`src/rtl/priority_encoder_rr_pkg.sv`:
```
// Shared mode encodings and index-width helper for the priority encoder slice.
package prio_enc_pkg;

  localparam logic MODE_FIXED = 1'b0;
  localparam logic MODE_RR    = 1'b1;

  // Smallest w with 2**w >= n, never below 1; covers n = 2..64.
  function automatic int idx_w(input int n);
    idx_w = 1;
    for (int i = 6; i >= 1; i--) if ((1 << i) >= n) idx_w = i;
  endfunction

endpackage

```
`src/rtl/priority_encoder_rr_if.sv`:
```
// Request/selection bundle between request sources, the encoder and its consumer.
interface priority_encoder_rr_if import prio_enc_pkg::*; #(parameter int N = 8);
  localparam int W = idx_w(N);

  logic [N-1:0] req;
  logic         mode;
  logic         out_ready;
  logic         out_valid;
  logic [W-1:0] out_idx;
  logic [N-1:0] out_onehot;
  logic [W-1:0] rr_ptr;

  modport master (output req, mode, out_ready,
                  input  out_valid, out_idx, out_onehot, rr_ptr);
  modport slave  (input  req, mode, out_ready,
                  output out_valid, out_idx, out_onehot, rr_ptr);
endinterface

```
`src/rtl/priority_encoder_rr_lsb_find.sv`:
```
// Combinational lowest-set-bit finder: index and one-hot of the lowest asserted bit.
module lsb_find import prio_enc_pkg::*; #(
  parameter int N = 8,
  parameter int W = idx_w(N)
) (
  input  logic [N-1:0] vec,
  output logic         found,
  output logic [W-1:0] idx,
  output logic [N-1:0] onehot
);

  // Scan from the top so the last hit written is the lowest index.
  always_comb begin
    found  = 1'b0;
    idx    = '0;
    onehot = '0;
    for (int i = N - 1; i >= 0; i--) begin
      if (vec[i]) begin
        found  = 1'b1;
        idx    = W'(i);
        onehot = '0;
        onehot[i] = 1'b1;
      end
    end
  end

endmodule

```
`src/rtl/priority_encoder_rr.sv`:
```
// N-input fixed/round-robin priority encoder with a registered valid/ready output stage.
module priority_encoder_rr import prio_enc_pkg::*; #(
  parameter int N = 8
) (
  input  logic                    clk,
  input  logic                    rst_n,
  priority_encoder_rr_if.slave    bus
);
  localparam int W = idx_w(N);

  logic [N-1:0] mask, onehot_m, onehot_u, onehot_sel;
  logic         found_m, found_u;
  logic [W-1:0] idx_m, idx_u, idx_sel;

  logic         valid_q, valid_d;
  logic [W-1:0] idx_q, idx_d;
  logic [N-1:0] onehot_q, onehot_d;
  logic [W-1:0] ptr_q, ptr_d;
  logic         rrg_q, rrg_d;   // held grant was made in round-robin mode
  logic         load, xfer;

  always_comb begin
    mask = '0;
    for (int i = 0; i < N; i++) mask[i] = (W'(i) >= ptr_q);
  end

  lsb_find #(.N(N)) u_find_m (.vec(bus.req & mask), .found(found_m), .idx(idx_m), .onehot(onehot_m));
  lsb_find #(.N(N)) u_find_u (.vec(bus.req),        .found(found_u), .idx(idx_u), .onehot(onehot_u));

  assign idx_sel    = (bus.mode == MODE_RR && found_m) ? idx_m    : idx_u;
  assign onehot_sel = (bus.mode == MODE_RR && found_m) ? onehot_m : onehot_u;

  assign load = !valid_q || bus.out_ready;
  assign xfer = valid_q && bus.out_ready;

  // Selection uses the pointer from before the edge, even when a transfer updates it.
  always_comb begin
    valid_d  = valid_q;
    idx_d    = idx_q;
    onehot_d = onehot_q;
    ptr_d    = ptr_q;
    rrg_d    = rrg_q;
    if (xfer && rrg_q) ptr_d = (idx_q == W'(N - 1)) ? '0 : idx_q + W'(1);
    if (load) begin
      valid_d = found_u;
      if (found_u) begin
        idx_d    = idx_sel;
        onehot_d = onehot_sel;
        rrg_d    = (bus.mode == MODE_RR);
      end
    end
  end

  always_ff @(posedge clk or negedge rst_n) begin
    if (!rst_n) begin
      valid_q  <= 1'b0;
      idx_q    <= '0;
      onehot_q <= '0;
      ptr_q    <= '0;
      rrg_q    <= 1'b0;
    end else begin
      valid_q  <= valid_d;
      idx_q    <= idx_d;
      onehot_q <= onehot_d;
      ptr_q    <= ptr_d;
      rrg_q    <= rrg_d;
    end
  end

  assign bus.out_valid  = valid_q;
  assign bus.out_idx    = idx_q;
  assign bus.out_onehot = onehot_q;
  assign bus.rr_ptr     = ptr_q;

endmodule

```
`src/flat_wrapper.sv`:
```
// flat-port wrapper written by rule: the top's interface ports become plain ports
module priority_encoder_rr_flat import prio_enc_pkg::*;
#(
  parameter int N = 8
)
  (clk, rst_n, bus_req, bus_mode, bus_out_ready, bus_out_valid, bus_out_idx, bus_out_onehot, bus_rr_ptr);
  priority_encoder_rr_if #(.N(N)) bus_i ();
  input  logic clk;
  input  logic rst_n;
  input wire logic [$bits(bus_i.req)-1:0] bus_req;
  input wire logic [$bits(bus_i.mode)-1:0] bus_mode;
  input wire logic [$bits(bus_i.out_ready)-1:0] bus_out_ready;
  output wire logic [$bits(bus_i.out_valid)-1:0] bus_out_valid;
  output wire logic [$bits(bus_i.out_idx)-1:0] bus_out_idx;
  output wire logic [$bits(bus_i.out_onehot)-1:0] bus_out_onehot;
  output wire logic [$bits(bus_i.rr_ptr)-1:0] bus_rr_ptr;
  assign bus_i.req = bus_req;
  assign bus_i.mode = bus_mode;
  assign bus_i.out_ready = bus_out_ready;
  assign bus_out_valid = bus_i.out_valid;
  assign bus_out_idx = bus_i.out_idx;
  assign bus_out_onehot = bus_i.out_onehot;
  assign bus_rr_ptr = bus_i.rr_ptr;
  priority_encoder_rr #(.N(N)) u_core (.clk(clk), .rst_n(rst_n), .bus(bus_i));
endmodule
```
`config.mk`:
```
export PLATFORM = ihp-sg13g2
export DESIGN_NAME = priority_encoder_rr_flat
export DESIGN_NICKNAME = d
export VERILOG_FILES = /design/src/rtl/priority_encoder_rr_pkg.sv /design/src/rtl/priority_encoder_rr_if.sv /design/src/rtl/priority_encoder_rr_lsb_find.sv /design/src/rtl/priority_encoder_rr.sv /design/src/flat_wrapper.sv
export SDC_FILE = /design/constraint.sdc
export NUM_CORES = 1
export LEC_CHECK = 0
export ABC_AREA = 1
export BUFFER_PORTS_ARGS = -buffer_cell sg13g2_buf_4
export CORE_AREA = 24 24 87 90
export CTS_CLUSTER_DIAMETER = 150
export DETAILED_ROUTE_END_ITERATION = 16
export DIE_AREA = 0 0 111 114
export GPL_TIMING_DRIVEN = 0
export PLACE_DENSITY = 0.8
export SYNTH_ARGS = -nofsm -noshare
export SYNTH_HDL_FRONTEND = slang
export SYNTH_HIERARCHICAL = 1
export SYNTH_SLANG_ARGS = --single-unit
```
`constraint.sdc`:
```
create_clock -name clk -period 2.17 [get_ports clk]
set_input_delay 0.1085 -clock clk [delete_from_list [all_inputs] [get_ports clk]]
set_output_delay 0.1085 -clock clk [all_outputs]
set_load 0.03 [all_outputs]
```
==> impl_metrics.toml, run 1 <==
[min_path]
hold_class = "in -> async"

[global_route]
grt.total_usage_pct = 5.719
grt_max_degree = 9
antenna_found_initial = 0
first_global_vias = 1337
grt_pass1_wl_um = 7876
overflow = 0

[cells_and_area]
stdcell_count = 227
num-fill-cells = 201
finish.utilization_pct = 72.14
syn2layout_area_growth_pct = 21.25
layout-drive-gt1-share_pct = 31.28
final_area_um2 = 2743
diodes = 0
nNetsFinal = 241
layout_commonest_cell = "nand2_1"
final_cell_mix = "48 x nand2_1, 27 x buf_4, 26 x nand2_2, 19 x inv_1, 17 x nand3_1"

[timing]
slew_headroom_pct = 89.93
drv_slew = 0
tightest_slew_ns = 0.2524
setup_violations = 0
min_period_ns = 1.676
fin_crit_sh_pct = 77.23
fin_hold_ws_ns = 0.09852
grt_setup_unrepaired = "false"
fmax_mhz = 596.7
setup_tns_ns = 0
setup_ws_ns = 0.4941
finClkSkew_ns = 0.008435
hold_viol = 0
drv_fanout = 0

[clocking]
cts_root_buffer = "buf_2"
cts_resized = 0
cts_buffer_depth = 2
cts_tree = "done"
clk_pin_slew_ns = 0.05
hold_buffers = 0
clk-insertion-delay-late_ns = 0.19
htreeDepth = 2
cts_setup_buffers = 0
cts_buffers = 5
clock_sinks = 16

[power_and_ir_drop]
p_seq_share_pct = 53.2
p_leak_nw = 81.25
power_switching_mw = 0.2886
switching_share_pct = 30.99
p_int_mw = 0.6427
p_comb_share_pct = 34.8
pwr-share-clk_pct = 11.9
p_per_area_nw_per_um2 = 339.5
vdd_ir_drop_max_mv = 2.557
power_mw = 0.9314

[place]
place_ws_ns = 0.5503
place.gp.congestion = 0.4947
dpl_cell_area_um2 = 2698
hpwl_um = 3990
port_buffers = 26
place_inst = 222

[route]
metal3_length_um = 2190
avgViaCountPerCell = 5.687
drt_iter0_markers = 164
drc = 0
wl_um = 4729
metal2_length_um = 2329
metal4_length_um = 204
routed.top_layer = "Metal5"
wire_per_inst_um = 20.83
ant_nets = 0
dr.pass1.iters = 4
vias = 1291

[die]
nWellTaps = 0
core_area_um2 = 3803
die-area_um2 = 12650
die_h_um = 114
pin_count = 27
die_w_um = 111
row_count = 16
start_util_pct = 59.49

[worst_setup_path]
startpoint_type = "flip-flop"
crit_path_end_kind = "flip-flop"
r2r_setup_slack_ns = 0.49
crit_fanout = 8
r2r-start = "u_core/bus.rr_ptr[2]"
critPathRequiredTime_ns = 2.24
crit_start = "u_core/bus.rr_ptr[2]"
crit_type = "reg -> reg"
worstPathArrival_ns = 1.74

[status]
status = "completed"

[yosys]
yosysWarnings = 6
ys_types = 24
syn-instance-count = 188
syn_area_um2 = 2263
syn_nets = 200
syn_avg_cell_area_um2 = 12.03
synth_seq_cells = 16
synth_seq_area_share_pct = 34.64

[run]
cap_violations = 0
[worst max-delay path, stage by stage (launching register included)]
cell and delay (ns):
dfrbpq_1 0.20, buf_1 0.17, a21oi_1 0.15, nor4_1 0.25
nand2_1 0.16, nand2_1 0.09, buf_4 0.11, buf_1 0.17
nand2_1 0.10, nand2_1 0.05, nand2_1 0.07, nand2_2 0.04
[state kept, by name (all words and copies together) (netlist names)]
register / flops
u_core/bus.rr_ptr: 3
u_core/bus.out_valid: 1
u_core/rrg_q: 1
u_core/bus.out_onehot: 8
u_core/bus.out_idx: 3
[power groups by stage]
stage	clock network [mW]	registers [mW]	logic, mW
finish	0.111	0.496	0.324
floorplan	0	0.543	0.156
global placement	0	0.505	0.306
global route	0.131	0.500	0.358
CTS	0.115	0.495	0.327
detailed placement	0	0.501	0.325
[per-layer routing]
metal / GRT usage (%) / vias to the layer above
Metal5: 0 / -
Metal1: - / 678
Metal4: 0 / 2
Metal3: 9.264 / 40
Metal2: 14.27 / 571
[final timing paths]
path / to / depth (start not counted)
setup / recovery: u_core/bus.out_onehot[4] / 11
hold / removal: u_core/bus.out_onehot[6] / 1
setup reg to reg: u_core/bus.out_onehot[4] / 11
hold reg to reg: u_core/bus.out_onehot[7] / 2
max in group asynchronous: u_core/bus.out_onehot[7] / 3
min in group clk: u_core/bus.out_valid / 3
[Yosys cell counts, drive strengths merged]
library cell	number	share of area [%]
and3	2	1.1
nand2	74	28
nand3	17	6.8
nor2b	3	1.2
or2	1	0.40
nand2b	3	1.2
o21ai	1	0.40
dfrbpq	16	35
nor3	5	2.0
xnor2	1	0.64
buf	7	4.2
a21oi	12	5.1
a21o	1	0.56
nor4	2	0.96
inv	24	6.3
nor2	19	6.6
[final cells by class]
type / instances / area [um2] / share of cell area [%]
Buffer: 7 / 94.35 / 3.439
Clock buffer: 5 / 45.36 / 1.653
Inverter: 24 / 143.3 / 5.225
Multi-Input combinational cell: 141 / 1241 / 45.24
Sequential cell: 16 / 783.8 / 28.57
Timing Repair Buffer: 34 / 435.5 / 15.87
[cells by family (layout without fill, tap and decap cells)]
logic type	after synthesis	in the layout	share of synthesized area [%]
AO/OA/AOI/OAI	14	14	6.014
AND/OR/NAND/NOR	126	126	48.20
flip-flops	16	16	34.64
XOR/XNOR	1	1	0.6415
buffers and inverters	31	70	10.51
No activity file was read; power rests on OpenSTA's default activity.
==> run 2, diff against run 1 <==
Settings changed: ABC_AREA 1 to 0, CORE_AREA 24 24 87 90 to default, CORE_MARGIN from default to 24, CORE_UTILIZATION from default to 49, DIE_AREA 0 0 111 114 to default, PLACE_DENSITY 0.8 to 0.73.
Clock period 2.17 ns to 1.4 ns, I/O delays scaled along.
==> impl_metrics.toml, run 2 <==
[timing]
drv_slew = 0
grt_setup_unrepaired = "true"
fin_hold_ws_ns = 0.09951
finClkSkew_ns = 0.006851
hold_viol = 0
fmax_mhz = 716.3
drv_fanout = 0
min_period_ns = 1.396
fin_crit_sh_pct = 99.71
setup_violations = 0
tightest_slew_ns = 0.2315
slew_headroom_pct = 90.77

[yosys]
netlist_top_cells_count = "22 x mux2_1, 16 x dfrbpq_1, 11 x inv_1"
synth_xor_area_share_pct = 1.468
synth-simple-area-share_pct = 25.14
synth_compound_gate_area_share_pct = 6.422
syn_avg_cell_area_um2 = 15.95
yosysWarnings = 6
synth_seq_area_share_pct = 39.63
syn_area_um2 = 1978
syn-instance-count = 124
ys_types = 23
synth_top_area_cell = "dfrbpq_1"
ys.flop_type = "dfrbpq_1"
synth_comb_area_leader = "simple AND/OR/NAND/NOR gates"
synthMuxAreaShare_pct = 21.19
ys_top_cells_by_area = "dfrbpq_1 40%, mux2_1 20%, nor2b_1 4.1%"
yosysTopAreaCellShare_pct = 39.63
syn_nets = 136
yosysMostFrequentCell = "mux2_1"
synth_seq_cells = 16

[clocking]
clk_pin_slew_ns = 0.05
hold_buffers = 0
cts_buffer_depth = 2
cts_tree = "done"
htreeDepth = 2
cts_buffers = 5
clock_sinks = 16
clk-insertion-delay-late_ns = 0.18
cts_root_buffer = "buf_2"

[worst_setup_path]
cp_slowest_cell = "or4_2"
worstPathArrival_ns = 1.46
crit_path_end_kind = "flip-flop"
cp_cell_sequence = "nand2b_1 -> a21oi_2 -> or4_2 -> nor3_2 -> nand2_1 -> nand2_2 -> buf_8 -> buf_16 -> mux2_1 -> mux2_1"
crit_type = "reg -> reg"
worst_path_most_repeated_cell = "mux2_1"
startpoint_type = "flip-flop"
critPathMaxStageDelay_ns = 0.27
crit_fanout = 8
critPathRequiredTime_ns = 1.46

[route]
vias = 976
dr.pass1.iters = 4
wire_per_inst_um = 23.08
drt_iter0_markers = 58
wl_um = 3969
ant_nets = 0
drc = 0
avgViaCountPerCell = 5.674

[place]
place.gp.congestion = 0.5182
place_inst = 155
port_buffers = 26
hpwl_um = 3163

[cells_and_area]
largest_reg_flops = 8
final_cell_mix = "26 x buf_4, 22 x mux2_1, 18 x buf_1, 13 x dfrbpq_1, 11 x inv_1"
stdcell_count = 172
diodes = 0
syn2layout_area_growth_pct = 30.83
layout-drive-gt1-share_pct = 27.91
nNetsFinal = 184
layout_commonest_cell = "buf_4"

[die]
pin_count = 27
start_util_pct = 51.61
core_area_um2 = 3832
nWellTaps = 0
die-area_um2 = 12440
row_count = 16
die_w_um = 111.5
die_h_um = 111.5

[min_path]
hold_class = "in -> reg"

[global_route]
grt_pass1_wl_um = 6256
grt.total_usage_pct = 4.622
antenna_found_initial = 0
first_global_vias = 1013
grt_max_degree = 9
overflow = 0

[run]
cap_violations = 0

[power_and_ir_drop]
vdd_ir_drop_max_mv = 3.037
p_seq_share_pct = 50.2
power_switching_mw = 0.5196
p_leak_nw = 98.67
switching_share_pct = 30.18
p_int_mw = 1.202
pwr-share-clk_pct = 10.8
p_comb_share_pct = 38.9
p_per_area_nw_per_um2 = 665.3

[status]
status = "completed"
-- run 2: cell count changes after synthesis, moves of 4 or more --
| cell | change |
|---|---|
| mux2_1 | +22 |
| inv_2 | -4 |
| nand2_2 | -24 |
| o21ai_1 | +7 |
| nand3_1 | -15 |
| nor2_1 | -6 |
| nand2_1 | -40 |
| a21oi_1 | -5 |
| nor2b_1 | +6 |
| inv_1 | -8 |
| and2_1 | +6 |
-- run 2: stage by stage --
| step | total power, mW | setup WS (ns) | utilization [%] | area [um2] | TNS, ns |
|---|---|---|---|---|---|
| 3_5_place_dp | 1.489 | -0.3895 | 62.64 | 2400 | -3.410 |
| 2_1_floorplan | 1.242 | 0.003077 | - | 1987 | 0 |
| 6_report | 1.721 | 0.004025 | 67.52 | 2587 | 0 |
| 4_1_cts | 1.740 | -0.02753 | 67.05 | 2569 | -0.1540 |
| 3_3_place_gp | 1.462 | -0.04051 | 61.70 | 2364 | -0.2848 |
| 5_1_grt | 1.825 | -0.09217 | 67.52 | 2587 | -0.6711 |
-- run 2: timing repair --
action                                  CTS  global route
gates resized for setup                   8             2
endpoints found under the hold margin     0             0
pin swaps                                 3             4
setup buffers                             6             6
endpoints found under the setup margin   11            11
-- run 2: per-layer routing --
layer	vias to the layer above	global-route usage [%]	routed length [um]
Metal5	-	0	0
Metal4	0	0.2685	89
Metal3	22	7.569	1852
Metal2	430	11.09	2027
Metal1	524	-	-
-- run 2: worst paths after layout --
path	startpoint	end	slack, ns	cells after the start
min in group asynchronous	rst_n	u_core/bus.out_onehot[0]	0.31	2
worst max register to register	u_core/bus.rr_ptr[2]	u_core/bus.out_onehot[2]	0.004	10
worst min register to register	u_core/bus.out_onehot[7]	u_core/bus.out_onehot[7]	0.33	1
max in group asynchronous	rst_n	u_core/rrg_q	1.05	2
worst min-delay path	bus_mode	u_core/rrg_q	0.1	2
worst max-delay path	u_core/bus.rr_ptr[2]	u_core/bus.out_onehot[2]	0.004	10
-- run 2: area by class of cell --
type | instances | area, um2
clock buffer | 7 | 59.88
timing repair buffer | 41 | 524.4
fill | 183 | 1245
buffer | 4 | 61.69
sequential | 16 | 789.3
inverter | 11 | 59.88
multi-input combinational | 93 | 1092
-- run 2: critical path: cells and delay by family, from the launching register on --
family,cells,cell delay (ns)
AO/OA/AOI/OAI,1,0.04
buffers and inverters,2,0.15
flip-flops,1,0.23
multiplexers,2,0.26
AND/OR/NAND/NOR,5,0.60
-- run 2: kinds of logic after synthesis --
| family | count (synthesis) |
|---|---|
| AO/OA/AOI/OAI | 14 |
| XOR/XNOR | 2 |
| buffers and inverters | 15 |
| flip-flops | 16 |
| multiplexers | 23 |
| AND/OR/NAND/NOR | 54 |
-- run 2: power by group through the flow --
stage                     Combinational (mW)  Sequential [mW]  Clock, mW
after global routing                   0.729            0.882      0.214
final                                  0.671            0.865      0.186
after global placement                 0.589            0.873          0
after CTS                              0.693            0.855      0.191
after detailed placement               0.629            0.860          0
after floorplan                        0.293            0.949          0
==> run 3, diff against run 2 <==
Settings changed: CORE_UTILIZATION 49 to 51, CTS_BUF_LIST from default to sg13g2_buf_8, PLACE_DENSITY 0.73 to 0.75, SYNTH_HIERARCHICAL 1 to default.
==> impl_metrics.toml, run 3 <==
[status]
status = "completed"

[route]
drc = 0
vias = 1280
avgViaCountPerCell = 6.531
wire_per_inst_um = 25.87
dr.pass1.iters = 4
wl_um = 5070
ant_nets = 0
drt_iter0_markers = 181

[die]
pin_count = 27
row_count = 16
start_util_pct = 53.85
die_h_um = 111.9
die-area_um2 = 12510
core_area_um2 = 3861
nWellTaps = 0
die_w_um = 111.9

[timing]
min_period_ns = 1.343
fin_crit_sh_pct = 95.91
finClkSkew_ns = 0.001724
fin_hold_ws_ns = 0.1086
drv_fanout = 0
setup_tns_ns = 0
slew_headroom_pct = 86.02
setup_violations = 0
hold_viol = 0
drv_slew = 0
tightest_slew_ns = 0.3505
fmax_mhz = 744.7

[cells_and_area]
finish.utilization_pct = 71.52
ff_latch_area_um2 = 789.3
syn2layout_area_growth_pct = 32.81
largest_reg_flops = 8
num-fill-cells = 185
nNetsFinal = 210
layout-drive-gt1-share_pct = 28.06
diodes = 0
multi_input_area_um2 = 1090
layout_commonest_cell = "buf_4"
final_cell_mix = "28 x buf_4, 25 x o21ai_1, 17 x nand2_1, 15 x inv_1, 13 x dfrbpq_1"

[worst_setup_path]
crit_fanout = 8
cp_slowest_cell = "dfrbpq_2"
cp_cell_sequence = "buf_8 -> buf_4 -> nand2_2 -> a21oi_2 -> o21ai_1 -> o21ai_1 -> buf_4 -> buf_8 -> mux2_1 -> mux2_1"
r2r_setup_slack_ns = 0.06
startpoint_type = "flip-flop"
r2r_end = "u_core.bus.out_idx[0]"
critPathRequiredTime_ns = 1.42
critPathMaxStageDelay_ns = 0.20
worst-r2r-cell-count = 10
crit_type = "reg -> reg"
worstPathArrival_ns = 1.36
crit_path_end_kind = "flip-flop"
r2r-start = "u_core.bus.rr_ptr[2]"

[clocking]
clock_sinks = 16
hold_buffers = 0
clk-insertion-delay-late_ns = 0.14
cts_root_buffer = "buf_8"
clk_pin_slew_ns = 0.02
cts_buffers = 5
cts_tree = "done"
cts_buffer_depth = 2
htreeDepth = 2

[place]
hpwl_um = 3841
port_buffers = 26
place.gp.congestion = 0.5085

[global_route]
antenna_found_initial = 0
grt.total_usage_pct = 5.764
overflow = 0
grt_max_degree = 9
first_global_vias = 1178
grt_pass1_wl_um = 7855

[yosys]
netlist_top_cells_count = "25 x o21ai_1, 18 x nand2_1, 16 x dfrbpq_1"
yosysMostFrequentCell = "o21ai_1"
syn_nets = 162
ys_types = 27
ys.flop_type = "dfrbpq_1"
yosysTopAreaCellShare_pct = 37.70
yosysWarnings = 1
syn_area_um2 = 2079
synth_seq_area_share_pct = 37.70
synth_seq_cells = 16
ys_top_cells_by_area = "dfrbpq_1 38%, o21ai_1 11%, nand2_1 6.3%"
synth_top_area_cell = "dfrbpq_1"
syn_avg_cell_area_um2 = 13.86
syn-instance-count = 150

[power_and_ir_drop]
power_mw = 2.005
vdd_ir_drop_max_mv = 8.385
p_per_area_nw_per_um2 = 726.2
p_leak_nw = 92.10

[run]
cap_violations = 0

[min_path]
hold_class = "in -> async"
[run 3: metal layers]
layer   vias up  wire length, um  share of wire [%]  global-route usage [%]
Metal3       70             2144                 42                   8.669
Metal1      623                -                  -                       -
Metal5        -               34               0.67                       0
Metal4        4              337                6.6                  0.1151
Metal2      583             2554                 50                   15.07
[run 3: logic make-up after synthesis]
group	share of synthesized area (%)
DFF	37.70
buffers and inverters	10.65
and+or+nand+nor	25.05
xor gates and xnor gates	1.396
muxes	2.618
AOI/OAI and AO/OA	22.59
[run 3: what timing repair did]
action,4_1_cts,5_1_grt
setup buffers,3,5
pin swaps,2,6
resized for setup,10,8
endpoints found under the setup margin,10,10
endpoints found under the hold margin,0,0
[run 3: power by group]
part | internal, mW | total (mW) | switching, mW
logic | 0.398 | 0.816 | 0.418
registers | 0.745 | 0.799 | 0.0546
clock network | 0.262 | 0.391 | 0.128
total | 1.40 | 2.01 | 0.601
[run 3: stage by stage]
| step | area, um2 | setup WS (ns) | instances |
|---|---|---|---|
| after detailed placement | 2508 | -0.2376 | 183 |
| final | 2762 | 0.05726 | 196 |
| after CTS | 2676 | 0.003875 | 191 |
| after global placement | 2457 | 0.1208 | 176 |
| after global routing | 2762 | -0.02474 | 196 |
| after floorplan | 2079 | 0.1343 | 150 |
[run 3: worst max-delay path, delay by kind of cell (launching register included)]
kind,cells,cell delay (ns)
AND/OR/NAND/NOR,1,0.06
multiplexers,2,0.26
flip-flops,1,0.20
AO/OA/AOI/OAI,3,0.29
buffers and inverters,4,0.40
[run 3: worst max-delay path by stage]
stage / cells after the start / to / startpoint / slack [ns]
6_report: 10 / u_core.bus.out_idx[0] / u_core.bus.rr_ptr[2] / 0.06
2_1_floorplan: 8 / u_core.bus.out_idx[0] / u_core.bus.rr_ptr[2] / 0.13
4_1_cts: 10 / u_core.bus.out_idx[0] / u_core.bus.rr_ptr[2] / 0.004
3_5_place_dp: 10 / u_core.bus.out_idx[0] / u_core.bus.rr_ptr[0] / -0.24
3_3_place_gp: 7 / u_core.bus.out_onehot[5] / u_core.bus.rr_ptr[0] / 0.12
5_1_grt: 10 / u_core.bus.out_idx[0] / u_core.bus.rr_ptr[2] / -0.02
[run 3: area by class of cell]
type | count | area share [%]
multi-input cells | 113 | 39.49
flip-flops and latches | 16 | 28.58
inverters | 15 | 2.957
repair buffers | 41 | 19.65
clock buffers | 5 | 4.271
plain buffers | 6 | 5.059
